### config.mk
export PLATFORM = ihp-sg13g2
export DESIGN_NAME = control_unit_flat
export DESIGN_NICKNAME = d
export VERILOG_FILES = /design/src/rtl/control_if.sv /design/src/rtl/control_unit.sv /design/src/flat_wrapper.sv
export SDC_FILE = /design/constraint.sdc
export NUM_CORES = 1
export LEC_CHECK = 0
export ABC_AREA = 1
export CAP_MARGIN = 20
export CORE_AREA = 20 20 83 86
export CTS_CLUSTER_DIAMETER = 80
export CTS_CLUSTER_SIZE = 8
export DETAILED_ROUTE_END_ITERATION = 8
export DIE_AREA = 0 0 103 106
export DONT_BUFFER_PORTS = 1
export GPL_TIMING_DRIVEN = 0
export SETUP_SLACK_MARGIN = 0.4
export SLEW_MARGIN = 20
export SYNTH_ARGS = -nofsm -noshare
export SYNTH_HDL_FRONTEND = slang
export SYNTH_SLANG_ARGS = --single-unit
### constraint.sdc
create_clock -name clk -period 1.2 [get_ports clk]
set_input_delay 0.06 -clock clk [delete_from_list [all_inputs] [get_ports clk]]
set_output_delay 0.06 -clock clk [all_outputs]
set_load 0.05 [all_outputs]
### src/rtl/control_if.sv
// Decoder bus: instruction/flag in, datapath controls and sticky illegal out.
interface control_if;
  logic [31:0] instr;
  logic        zero;
  logic [1:0]  imm_sel;
  logic        regrw;
  logic        alusrc;
  logic [2:0]  aluop;
  logic        memrw;
  logic        pcsrc;
  logic        wb;
  logic        illegal;

  modport master (
    output instr, zero,
    input  imm_sel, regrw, alusrc, aluop, memrw, pcsrc, wb, illegal
  );

  modport slave (
    input  instr, zero,
    output imm_sel, regrw, alusrc, aluop, memrw, pcsrc, wb, illegal
  );
endinterface

### src/rtl/control_unit.sv
// Main decoder for a single-cycle RV32I-subset datapath.
// Controls are combinational from instr/zero; only the illegal flag is stored.
module control_unit (
  input  logic      clk,
  input  logic      rst,
  control_if.slave  bus
);
  localparam logic [6:0] OPC_OPIMM  = 7'b0010011;
  localparam logic [6:0] OPC_OP     = 7'b0110011;
  localparam logic [6:0] OPC_LOAD   = 7'b0000011;
  localparam logic [6:0] OPC_STORE  = 7'b0100011;
  localparam logic [6:0] OPC_BRANCH = 7'b1100011;
  localparam logic [6:0] OPC_JAL    = 7'b1101111;
  localparam logic [6:0] OPC_JALR   = 7'b1100111;

  localparam logic [2:0] ALU_ADD  = 3'b000;
  localparam logic [2:0] ALU_SUB  = 3'b001;
  localparam logic [2:0] ALU_SLL  = 3'b010;
  localparam logic [2:0] ALU_SLT  = 3'b011;
  localparam logic [2:0] ALU_SLTU = 3'b100;
  localparam logic [2:0] ALU_SRL  = 3'b101;
  localparam logic [2:0] ALU_OR   = 3'b110;
  localparam logic [2:0] ALU_AND  = 3'b111;

  logic [6:0] opcode;
  logic [2:0] funct3;
  logic [6:0] funct7;
  logic       f7_zero;
  logic       unused_instr_bits;

  logic [1:0] dec_imm_sel;
  logic       dec_regrw, dec_alusrc, dec_memrw, dec_pcsrc, dec_wb, dec_bad;
  logic [2:0] dec_aluop;
  logic       illegal_q, illegal_d;

  assign opcode  = bus.instr[6:0];
  assign funct3  = bus.instr[14:12];
  assign funct7  = bus.instr[31:25];
  assign f7_zero = (funct7 == 7'b0000000);
  // Register/immediate fields are consumed by the datapath, not here.
  assign unused_instr_bits = ^{bus.instr[24:15], bus.instr[11:7]};

  // Instruction decode; an unsupported encoding collapses to an all-zero NOP.
  // zero is only looked at inside BRANCH so other pcsrc values never go X.
  always_comb begin
    dec_imm_sel = 2'b00;
    dec_regrw   = 1'b0;
    dec_alusrc  = 1'b0;
    dec_aluop   = ALU_ADD;
    dec_memrw   = 1'b0;
    dec_pcsrc   = 1'b0;
    dec_wb      = 1'b0;
    dec_bad     = 1'b0;
    case (opcode)
      OPC_OPIMM: begin
        dec_regrw  = 1'b1;
        dec_alusrc = 1'b1;
        case (funct3)
          3'b000: dec_aluop = ALU_ADD;
          3'b010: dec_aluop = ALU_SLT;
          3'b011: dec_aluop = ALU_SLTU;
          3'b110: dec_aluop = ALU_OR;
          3'b111: dec_aluop = ALU_AND;
          3'b001: begin dec_aluop = ALU_SLL; dec_bad = !f7_zero; end
          3'b101: begin dec_aluop = ALU_SRL; dec_bad = !f7_zero; end
          default: dec_bad = 1'b1;
        endcase
      end
      OPC_OP: begin
        dec_regrw = 1'b1;
        case (funct3)
          3'b000: begin
            if (f7_zero)                      dec_aluop = ALU_ADD;
            else if (funct7 == 7'b0100000)    dec_aluop = ALU_SUB;
            else                              dec_bad   = 1'b1;
          end
          3'b001: begin dec_aluop = ALU_SLL;  dec_bad = !f7_zero; end
          3'b010: begin dec_aluop = ALU_SLT;  dec_bad = !f7_zero; end
          3'b011: begin dec_aluop = ALU_SLTU; dec_bad = !f7_zero; end
          3'b101: begin dec_aluop = ALU_SRL;  dec_bad = !f7_zero; end
          3'b110: begin dec_aluop = ALU_OR;   dec_bad = !f7_zero; end
          3'b111: begin dec_aluop = ALU_AND;  dec_bad = !f7_zero; end
          default: dec_bad = 1'b1;
        endcase
      end
      OPC_LOAD: begin
        dec_regrw  = 1'b1;
        dec_alusrc = 1'b1;
        dec_wb     = 1'b1;
        dec_bad    = (funct3 != 3'b010);
      end
      OPC_STORE: begin
        dec_imm_sel = 2'b01;
        dec_alusrc  = 1'b1;
        dec_memrw   = 1'b1;
        dec_bad     = (funct3 != 3'b010);
      end
      OPC_BRANCH: begin
        dec_imm_sel = 2'b10;
        case (funct3)
          3'b000: begin dec_aluop = ALU_SUB;  dec_pcsrc =  bus.zero; end
          3'b001: begin dec_aluop = ALU_SUB;  dec_pcsrc = !bus.zero; end
          3'b100: begin dec_aluop = ALU_SLT;  dec_pcsrc = !bus.zero; end
          3'b101: begin dec_aluop = ALU_SLT;  dec_pcsrc =  bus.zero; end
          3'b110: begin dec_aluop = ALU_SLTU; dec_pcsrc = !bus.zero; end
          3'b111: begin dec_aluop = ALU_SLTU; dec_pcsrc =  bus.zero; end
          default: dec_bad = 1'b1;
        endcase
      end
      OPC_JAL: begin
        dec_imm_sel = 2'b11;
        dec_pcsrc   = 1'b1;
      end
      OPC_JALR: begin
        dec_alusrc = 1'b1;
        dec_pcsrc  = 1'b1;
        dec_bad    = (funct3 != 3'b000);
      end
      default: dec_bad = 1'b1;
    endcase
    if (dec_bad) begin
      dec_imm_sel = 2'b00;
      dec_regrw   = 1'b0;
      dec_alusrc  = 1'b0;
      dec_aluop   = ALU_ADD;
      dec_memrw   = 1'b0;
      dec_pcsrc   = 1'b0;
      dec_wb      = 1'b0;
    end
  end

  // Sticky flag next state: reset clears, any illegal decode sets.
  always_comb begin
    illegal_d = illegal_q | dec_bad;
    if (rst) illegal_d = 1'b0;
  end

  // Sticky illegal-instruction register.
  always_ff @(posedge clk) begin
    illegal_q <= illegal_d;
  end

  // Side-effecting enables are held off while reset is asserted.
  assign bus.imm_sel = dec_imm_sel;
  assign bus.regrw   = dec_regrw & !rst;
  assign bus.alusrc  = dec_alusrc;
  assign bus.aluop   = dec_aluop;
  assign bus.memrw   = dec_memrw & !rst;
  assign bus.pcsrc   = dec_pcsrc & !rst;
  assign bus.wb      = dec_wb;
  assign bus.illegal = illegal_q;
endmodule

### src/flat_wrapper.sv
// flat-port wrapper written by rule: the top's interface ports become plain ports
module control_unit_flat 
  (clk, rst, bus_instr, bus_zero, bus_imm_sel, bus_regrw, bus_alusrc, bus_aluop, bus_memrw, bus_pcsrc, bus_wb, bus_illegal);
  control_if bus_i ();
  input  logic clk;
  input  logic rst;
  input wire logic [$bits(bus_i.instr)-1:0] bus_instr;
  input wire logic [$bits(bus_i.zero)-1:0] bus_zero;
  output wire logic [$bits(bus_i.imm_sel)-1:0] bus_imm_sel;
  output wire logic [$bits(bus_i.regrw)-1:0] bus_regrw;
  output wire logic [$bits(bus_i.alusrc)-1:0] bus_alusrc;
  output wire logic [$bits(bus_i.aluop)-1:0] bus_aluop;
  output wire logic [$bits(bus_i.memrw)-1:0] bus_memrw;
  output wire logic [$bits(bus_i.pcsrc)-1:0] bus_pcsrc;
  output wire logic [$bits(bus_i.wb)-1:0] bus_wb;
  output wire logic [$bits(bus_i.illegal)-1:0] bus_illegal;
  assign bus_i.instr = bus_instr;
  assign bus_i.zero = bus_zero;
  assign bus_imm_sel = bus_i.imm_sel;
  assign bus_regrw = bus_i.regrw;
  assign bus_alusrc = bus_i.alusrc;
  assign bus_aluop = bus_i.aluop;
  assign bus_memrw = bus_i.memrw;
  assign bus_pcsrc = bus_i.pcsrc;
  assign bus_wb = bus_i.wb;
  assign bus_illegal = bus_i.illegal;
  control_unit u_core (.clk(clk), .rst(rst), .bus(bus_i));
endmodule
==> impl_metrics.ini, run 1 <==
[worst_setup_path]
reg2reg_slack_ns = 0.58
reg2reg_from = u_core.bus.illegal
worstPathMaxFanout = 6
worstPathRequired_ns = 1.14
setup.worst_path.start_class = primary input
cp_data_arrival_time_ns = 1.07
cp-end-kind = output pin
path_class = in2out
worstSetupStartpoint = bus_instr[4]

[timing]
setup_violations = 0
skew_ns = 0
maxSlewViolCount = 0
hold_ws_ns = 0.176
fmax_mhz = 883
tns_ns = 0
drv_fanout = 0
slew_headroom_pct = 85.5
tightest_slew_ns = 0.364
min_period_ns = 1.13
finalWorstSetupSlack_ns = 0.0671
fin_crit_sh_pct = 94.4
rsz0062_at_grt = yes
finalHoldViolations = 0

[yosys]
synth_area_um2 = 876
synthCells = 88
synth.yosys.seq_area_share_pct = 5.59
yosysWarnings = 1
synthesis.nets = 123
yosysUniqueCellTypes = 24
syn_area_per_cell_um2 = 9.96
synth-seq-cells = 1

[drt]
drt_wl_total_um = 2580
vias = 579
avgRoutedWirePerCell_um = 25.5
wl_metal3_um = 1110
wl_metal4_um = 8
viasPerCell = 5.73
drt-metal2-wl_um = 1460
post-route-drc-count = 0
ant_nets = 0
drtPass1Iterations = 3
dr.first_iter.drc_count = 41

[global_routing]
grt_pass1_wl_um = 3920
grt_max_degree = 8
antenna_found_initial = 0
grt_pass1_vias = 566
grt_overflow = 0
grt.total_usage_pct = 3.17

[power_and_ir_drop]
p_seq_uw = 50.3
largestPowerGroup = combinational cells
switching_share_pct = 32.2
power.switching_uw = 36.3
pwr-share-comb_pct = 55.2
p_comb_uw = 62.3
p_int_uw = 76.3
p_seq_share_pct = 44.6
p_total_uw = 113
powerDensity_nw_per_um2 = 99.5
ir_drop_mv = 0.348
p_leak_uw = 0.169

[placed_design]
routabilityCongestion = 0.497
dp.cells = 89
port_buffers = 0
post-place-ws_ns = -0.107
dp_hpwl_um = 2150

[floorplan]
die_area_um2 = 10900
fp.coreArea_um2 = 3770
nWellTaps = 0
fp.dieW_um = 103
dieHeight_um = 106
rows = 16
io_pins = 46
start_util_pct = 23.2

[cts]
hold_buffers = 0
clk_latency_ns = 0
clk_pin_slew_ns = 0

[finish]
layout-drive-gt1-share_pct = 40.6
syn_to_final_growth_pct = 29.4
nFillCells = 269
instances_no_fill = 101
largest_reg_flops = 1
antennaDiodeCount = 0
nets = 138

[status]
status = finished clean

[min_path]
hold_class = in2reg
min_from = rst

[flow_run]
cap_viol_max_count = 0
-- synthesized netlist by cell type (all sizes together) --
cell,number,share of area [%]
a21oi,9,12
a22oi,1,1.2
buf,1,2.7
dfrbpq,1,5.6
inv,17,13
nand2,21,19
nand2b,1,1.0
nand3,8,8.3
nand3b,1,1.4
nand4,2,2.5
nor2,8,7.0
nor2b,2,2.1
nor3,7,12
nor4,1,2.5
o21ai,5,5.2
or2,1,1.0
tiehi,1,0.83
xnor2,1,1.7
-- metal layers --
layer	up-vias	track usage, %	share of wire (%)
Metal4	0	0	0.31
Metal2	262	8.55	57
Metal5	-	0	0
Metal1	311	-	-
Metal3	6	4.71	43
-- layout make-up --
type | count | area (µm²) | share of cell area (%)
Multi-Input combinational cell | 68 | 720 | 63.5
Buffer | 1 | 23.6 | 2.08
Inverter | 17 | 122 | 10.7
Tie cell | 1 | 7.26 | 0.640
Sequential cell | 1 | 49.0 | 4.32
Timing Repair Buffer | 13 | 212 | 18.7
-- power groups by stage --
stage	combinational (µW)	clock, µW	sequential [µW]
global route	67.7	0	50.5
floorplan	37.0	0	50.0
global placement	41.6	0	50.4
CTS	53.2	0	50.4
detailed placement	44.0	0	50.4
-- critical path: stages --
cell and delay, ns:
inv_8 0.02, nand3_1 0.11, nor2_2 0.10, nor2_1 0.06, nand2_1 0.05, nand2_2 0.05
a21oi_2 0.06, nand2_2 0.08, buf_8 0.09, buf_8 0.07, nor3_2 0.31
-- final timing paths --
path | endpoint | depth (start not counted)
worst max register to register | u_core.bus.illegal | 3
worst max-delay path | bus_regrw | 11
worst min-delay path | u_core.bus.illegal | 2
worst min register to register | u_core.bus.illegal | 3
-- per-stage QoR --
| step | instance area, µm² | utilization, % |
|---|---|---|
| 3_3_place_gp | 887 | 23.5 |
| 6_report | 1130 | 30.0 |
| 3_5_place_dp | 894 | 23.7 |
| 4_1_cts | 1030 | 27.3 |
| 5_1_grt | 1130 | 30.0 |
| 2_1_floorplan | 887 | - |
-- cells by family (layout without fill, tap and decap cells) --
| family | count (synthesis) | in the layout | share of synthesized area, % |
|---|---|---|---|
| compound gates | 15 | 15 | 18.8 |
| xor+xnor | 1 | 1 | 1.66 |
| buf+inv | 18 | 31 | 15.5 |
| flops | 1 | 1 | 5.59 |
| other cells | 1 | 1 | 0.828 |
| simple gates | 52 | 52 | 57.6 |
-- cells in the final DEF (no fill, tap or decap) --
cell type	synthesis	routed
inv_2	5	6
a21oi_1	4	2
a22oi_1	1	1
nand4_1	2	2
a21oi_2	5	7
buf_4	0	1
buf_1	0	7
nor2_1	7	6
tiehi	1	1
xnor2_1	1	1
inv_8	0	1
dfrbpq_1	1	1
nor4_2	1	1
nand3_1	8	8
buf_2	0	1
nor3_2	6	7
nand2_1	16	12
o21ai_1	5	5
nand2b_1	1	1
nand2_2	5	9
nor2b_1	2	2
or2_1	1	1
nor2_2	1	2
nand3b_1	1	1
buf_16	0	2
buf_8	1	3
inv_4	2	1
inv_1	10	9
-- timing repair --
item	4_1_cts	5_1_grt
pin swaps	4	7
setup buffers	11	1
endpoints found under the setup margin	11	11
gates resized for setup	6	13
Power figures use the tool's default switching activity.
==> run 2, diff against run 1 <==
CELL_PAD_IN_SITES_DETAIL_PLACEMENT = 1   (was not set)
CELL_PAD_IN_SITES_GLOBAL_PLACEMENT = 1   (was not set)
PLACE_DENSITY_LB_ADDON = 0.1   (was not set)
==> impl_metrics.ini, run 2 (synthesis results as in run 1) <==
[floorplan]
nWellTaps = 0
rows = 16
io_pins = 46
die_area_um2 = 10900
dieHeight_um = 106
start_util_pct = 23.2
fp.dieW_um = 103
fp.coreArea_um2 = 3770

[worst_setup_path]
worstPathRequired_ns = 1.14
worstPathMaxFanout = 6
setup.worst_path.start_class = primary input
cp-end-kind = output pin
reg2reg_from = u_core.bus.illegal
reg2reg_slack_ns = 0.58
reg2reg_depth = 3
cp_data_arrival_time_ns = 1.01
path_class = in2out
rr_endpoint = u_core.bus.illegal
worstSetupStartpoint = bus_instr[4]

[timing]
fin_crit_sh_pct = 89.6
slew_headroom_pct = 85.3
fmax_mhz = 930
maxSlewViolCount = 0
setup_violations = 0
drv_fanout = 0
min_period_ns = 1.07
tightest_slew_ns = 0.369
skew_ns = 0
finalHoldViolations = 0
rsz0062_at_grt = yes
tns_ns = 0
finalWorstSetupSlack_ns = 0.125

[power_and_ir_drop]
p_seq_uw = 50.2
ir_drop_mv = 0.242
largestPowerGroup = combinational cells
p_comb_uw = 57.8
p_int_uw = 73.2
p_seq_share_pct = 46.4
p_leak_uw = 0.161
powerDensity_nw_per_um2 = 99.7
switching_share_pct = 32.2
power.switching_uw = 34.9
pwr-share-comb_pct = 53.4

[finish]
layout_common_cells = nand2_1, inv_1, nand3_1, buf_1
layout-drive-gt1-share_pct = 36.6
final_common_cell = nand2_1
largest_reg_flops = 1
syn_to_final_growth_pct = 23.8
instances_no_fill = 101
nFillCells = 310
antennaDiodeCount = 0
nets = 138
postLayoutCoreUtil_pct = 28.7

[global_routing]
grt_most_used_layer = Metal2
grt_pass1_vias = 626
grt_pass1_wl_um = 3880
grt_max_degree = 8
antenna_found_initial = 0
use_metal2_pct = 7.91
grt_overflow = 0
gr-usage-metal4_pct = 0
grt.total_usage_pct = 3.14
grtUsagemetal3_pct = 5.07

[cts]
clk_pin_slew_ns = 0
clk_latency_ns = 0

[placed_design]
routabilityCongestion = 0.516
post-place-ws_ns = -0.162
dp_hpwl_um = 2260
port_buffers = 0
dp.cells = 89

[drt]
avgRoutedWirePerCell_um = 25.2
ant_nets = 0
viasPerCell = 5.42
dr.first_iter.drc_count = 9
drtPass1Iterations = 2
vias = 547
drt_wl_total_um = 2540
post-route-drc-count = 0

[min_path]
worstHoldEndpoint = u_core.bus.illegal
min_from = rst
min_path_cells = 2
hold_class = in2reg

[flow_run]
cap_viol_max_count = 0

[status]
status = finished clean
run 2: cell types whose count changed in the layout (fill, tap and decap cells not counted):
| cell | delta |
|---|---|
| nand2_1 | +3 |
| nand2_2 | -3 |
| buf_1 | +1 |
| buf_16 | -1 |
run 2: worst max-delay path: stages:
cell and delay, ns:
inv_8 0.02, nand3_1 0.10, inv_1 0.07, nand3_1 0.08, nand2_1 0.06, nand2_2 0.05
a21oi_2 0.06, nand2_2 0.07, buf_8 0.09, buf_16 0.07, nor3_2 0.29
run 2: cell type report:
| class | instances | area, µm² | share of cell area (%) |
|---|---|---|---|
| multi-input combinational | 68 | 709 | 65.4 |
| buffer | 1 | 23.6 | 2.17 |
| tie | 1 | 7.26 | 0.669 |
| inverter | 17 | 122 | 11.2 |
| timing repair buffer | 13 | 174 | 16.1 |
| sequential | 1 | 49.0 | 4.52 |
run 2: stage by stage:
| step | total power (µW) | instance area [µm²] | hold slack (ns) |
|---|---|---|---|
| floorplan | 87.0 | 887 | 0.172 |
| global placement | 94.3 | 887 | 0.189 |
| detailed placement | 95.4 | 894 | 0.190 |
| CTS | 108 | 1070 | 0.190 |
| global route | 115 | 1090 | 0.200 |
| finish | 108 | 1090 | 0.181 |
run 2: worst max-delay path by stage:
stage               slack, ns            to  depth (start not counted)
finish                   0.13     bus_pcsrc                         11
global route             0.04  bus_aluop[1]                         12
CTS                      0.08     bus_memrw                         11
detailed placement      -0.16     bus_memrw                         11
global placement          0.1     bus_pcsrc                          9
floorplan                0.24     bus_memrw                          9
run 2: metal layers:
layer	share of wire, %	routed length, µm
Metal3	44	1110
Metal5	0	0
Metal4	0	0
Metal2	56	1430
run 2: power by group through the flow:
stage	registers [µW]	clock network (µW)	logic [µW]
5_1_grt	50.5	0	64.4
4_1_cts	50.4	0	57.2
3_5_place_dp	50.4	0	44.9
3_3_place_gp	50.4	0	43.9
2_1_floorplan	50.0	0	37.0
run 2: repair_timing:
| item | 4_1_cts | 5_1_grt |
|---|---|---|
| setup endpoints to repair | 11 | 11 |
| resized for setup | 9 | 4 |
| setup buffers | 12 | 0 |
| pin swaps | 6 | 4 |
| hold buffers | 0 | 0 |
==> run 3, diff against run 2 <==
ABC_AREA = 0   (was 1)
CTS_CLUSTER_SIZE = 6   (was 8)
PLACE_DENSITY = 0.42   (was not set)
PLACE_DENSITY_LB_ADDON = not set   (was 0.1)
==> impl_metrics.ini, run 3 <==
[status]
status = finished with violations
violations = setup timing

[floorplan]
die_area_um2 = 10900
rows = 16
fp.coreArea_um2 = 3770
nWellTaps = 0
start_util_pct = 19.6
dieHeight_um = 106
io_pins = 46
fp.dieW_um = 103

[finish]
antennaDiodeCount = 0
final_common_cell = buf_1
postLayoutCoreUtil_pct = 25.0
layout_common_cells = buf_1, nor2_2
layout-drive-gt1-share_pct = 26.3
nets = 117
nFillCells = 306
largest_reg_flops = 1
postLayoutCellArea_um2 = 943
syn_to_final_growth_pct = 27.8

[timing]
maxSlewViolCount = 0
fin_crit_sh_pct = 100
tightest_slew_ns = 0.484
finalWorstSetupSlack_ns = -0.00195
tns_ns = -0.00195
min_period_ns = 1.20
skew_ns = 0
fmax_mhz = 832
setup_violations = 1
slew_headroom_pct = 80.7
rsz0062_at_grt = yes
finalHoldViolations = 0
drv_fanout = 0

[power_and_ir_drop]
powerDensity_nw_per_um2 = 115
p_total_uw = 109
largestPowerGroup = combinational cells
p_comb_uw = 58.5
switching_share_pct = 29.7
p_leak_uw = 0.171
p_seq_share_pct = 46.1
ir_drop_mv = 0.497
power.switching_uw = 32.3
p_int_uw = 76.4
pwr-share-comb_pct = 53.7
p_seq_uw = 50.2

[worst_setup_path]
crit_path_end = bus_regrw
cp-end-kind = output pin
path_class = in2out
worstSetupStartpoint = bus_instr[0]
setup.worst_path.start_class = primary input
rr_endpoint = u_core.bus.illegal
reg2reg_from = u_core.bus.illegal
worstPathMaxFanout = 7
reg2reg_slack_ns = 0.63
worstPathRequired_ns = 1.14
reg2reg_depth = 2
cp_data_arrival_time_ns = 1.14

[min_path]
hold_class = in2reg

[global_routing]
grt_pass1_vias = 571
grt_overflow = 0
grt_pass1_wl_um = 3880
grt_max_degree = 9
grt.total_usage_pct = 3.18
antenna_found_initial = 0

[drt]
ant_nets = 0
drtPass1Iterations = 3
dr.first_iter.drc_count = 45
post-route-drc-count = 0
vias = 510
drt-metal2-wl_um = 1360
drt_wl_total_um = 2610
avgRoutedWirePerCell_um = 32.6
viasPerCell = 6.38
wl_metal4_um = 0
wl_metal3_um = 1250

[placed_design]
post-place-ws_ns = -0.0538
port_buffers = 0
dp_hpwl_um = 2040
place_area_um2 = 749
routabilityCongestion = 0.503

[flow_run]
cap_viol_max_count = 0

[yosys]
synthFlopType = dfrbpq_1
syn_area_per_cell_um2 = 11.0
synthesis.nets = 102
synth-seq-cells = 1
synth_top_area_share_pct = 7.37
yosys.area.top_type = a21oi_1
synthCells = 67
synth_area_um2 = 738
yosysUniqueCellTypes = 28
synth_area_leaders = a21oi_1, dfrbpq_1, nand4_1
yosysWarnings = 1
synth.yosys.seq_area_share_pct = 6.64
yosys-top-cells-count = a21oi_1, nor2_1

[cts]
clk_latency_ns = 0
clk_pin_slew_ns = 0
hold_buffers = 0
-- run 3: changes by cell type after synthesis, sizes merged, moves of 3 or more --
| cell | previous run | this run |
|---|---|---|
| a22oi | 1 | 4 |
| and2 | 0 | 4 |
| nand2 | 21 | 3 |
| nor3 | 7 | 2 |
| nor4 | 1 | 4 |
| nand3 | 8 | 3 |
| inv | 17 | 4 |
| a21o | 0 | 3 |
-- run 3: area by class of cell --
class,count,area [µm²],area share [%]
multi-input cells,59,684,72.5
repair buffers,13,134,14.2
flip-flops and latches,1,49.0,5.19
plain buffers,2,47.2,5.00
inverters,4,21.8,2.31
tie cells,1,7.26,0.769
-- run 3: how the worst min path moves through the flow --
stage	to	cells after the start	start	slack, ns
global placement	u_core.bus.illegal	1	rst	0.12
global route	u_core.bus.illegal	1	rst	0.12
detailed placement	u_core.bus.illegal	1	rst	0.12
finish	u_core.bus.illegal	1	rst	0.12
floorplan	u_core.bus.illegal	1	rst	0.11
CTS	u_core.bus.illegal	1	rst	0.12
-- run 3: kinds of logic after synthesis --
kind of cell / synth area share (%)
AND/OR/NAND/NOR: 58.2
AO/OA/AOI/OAI: 24.1
buffers and inverters: 6.14
XOR/XNOR: 3.93
flip-flops: 6.64
other: 0.983
-- run 3: layer usage --
metal	GRT usage, %	up-vias	part of all wire, %
Metal2	7.77	237	52
Metal4	0	0	0
Metal3	5.30	0	48
Metal5	0	-	0
Metal1	-	273	-
-- run 3: repair_timing --
item,4_1_cts,5_1_grt
gates resized for setup,10,5
hold endpoints to repair,0,0
pin swaps,7,8
setup buffers,8,5
setup endpoints to repair,11,11
-- run 3: power groups by stage --
stage	clock network, µW	registers (µW)	logic [µW]
global placement	0	50.5	43.3
global route	0	50.5	64.6
detailed placement	0	50.4	43.7
CTS	0	50.4	51.6
floorplan	0	50.0	36.9
-- run 3: worst max-delay path, cell delays in order --
cell	delay [ns]
and2_1	0.09
buf_8	0.08
and4_1	0.17
a21oi_2	0.04
or4_1	0.23
buf_8	0.09
nor4_2	0.38
-- run 3: stage by stage --
step / std cells / hold slack (ns)
2_1_floorplan: 67 / 0.113
3_3_place_gp: 67 / 0.116
3_5_place_dp: 67 / 0.120
4_1_cts: 75 / 0.120
5_1_grt: 80 / 0.123
6_report: 80 / 0.117
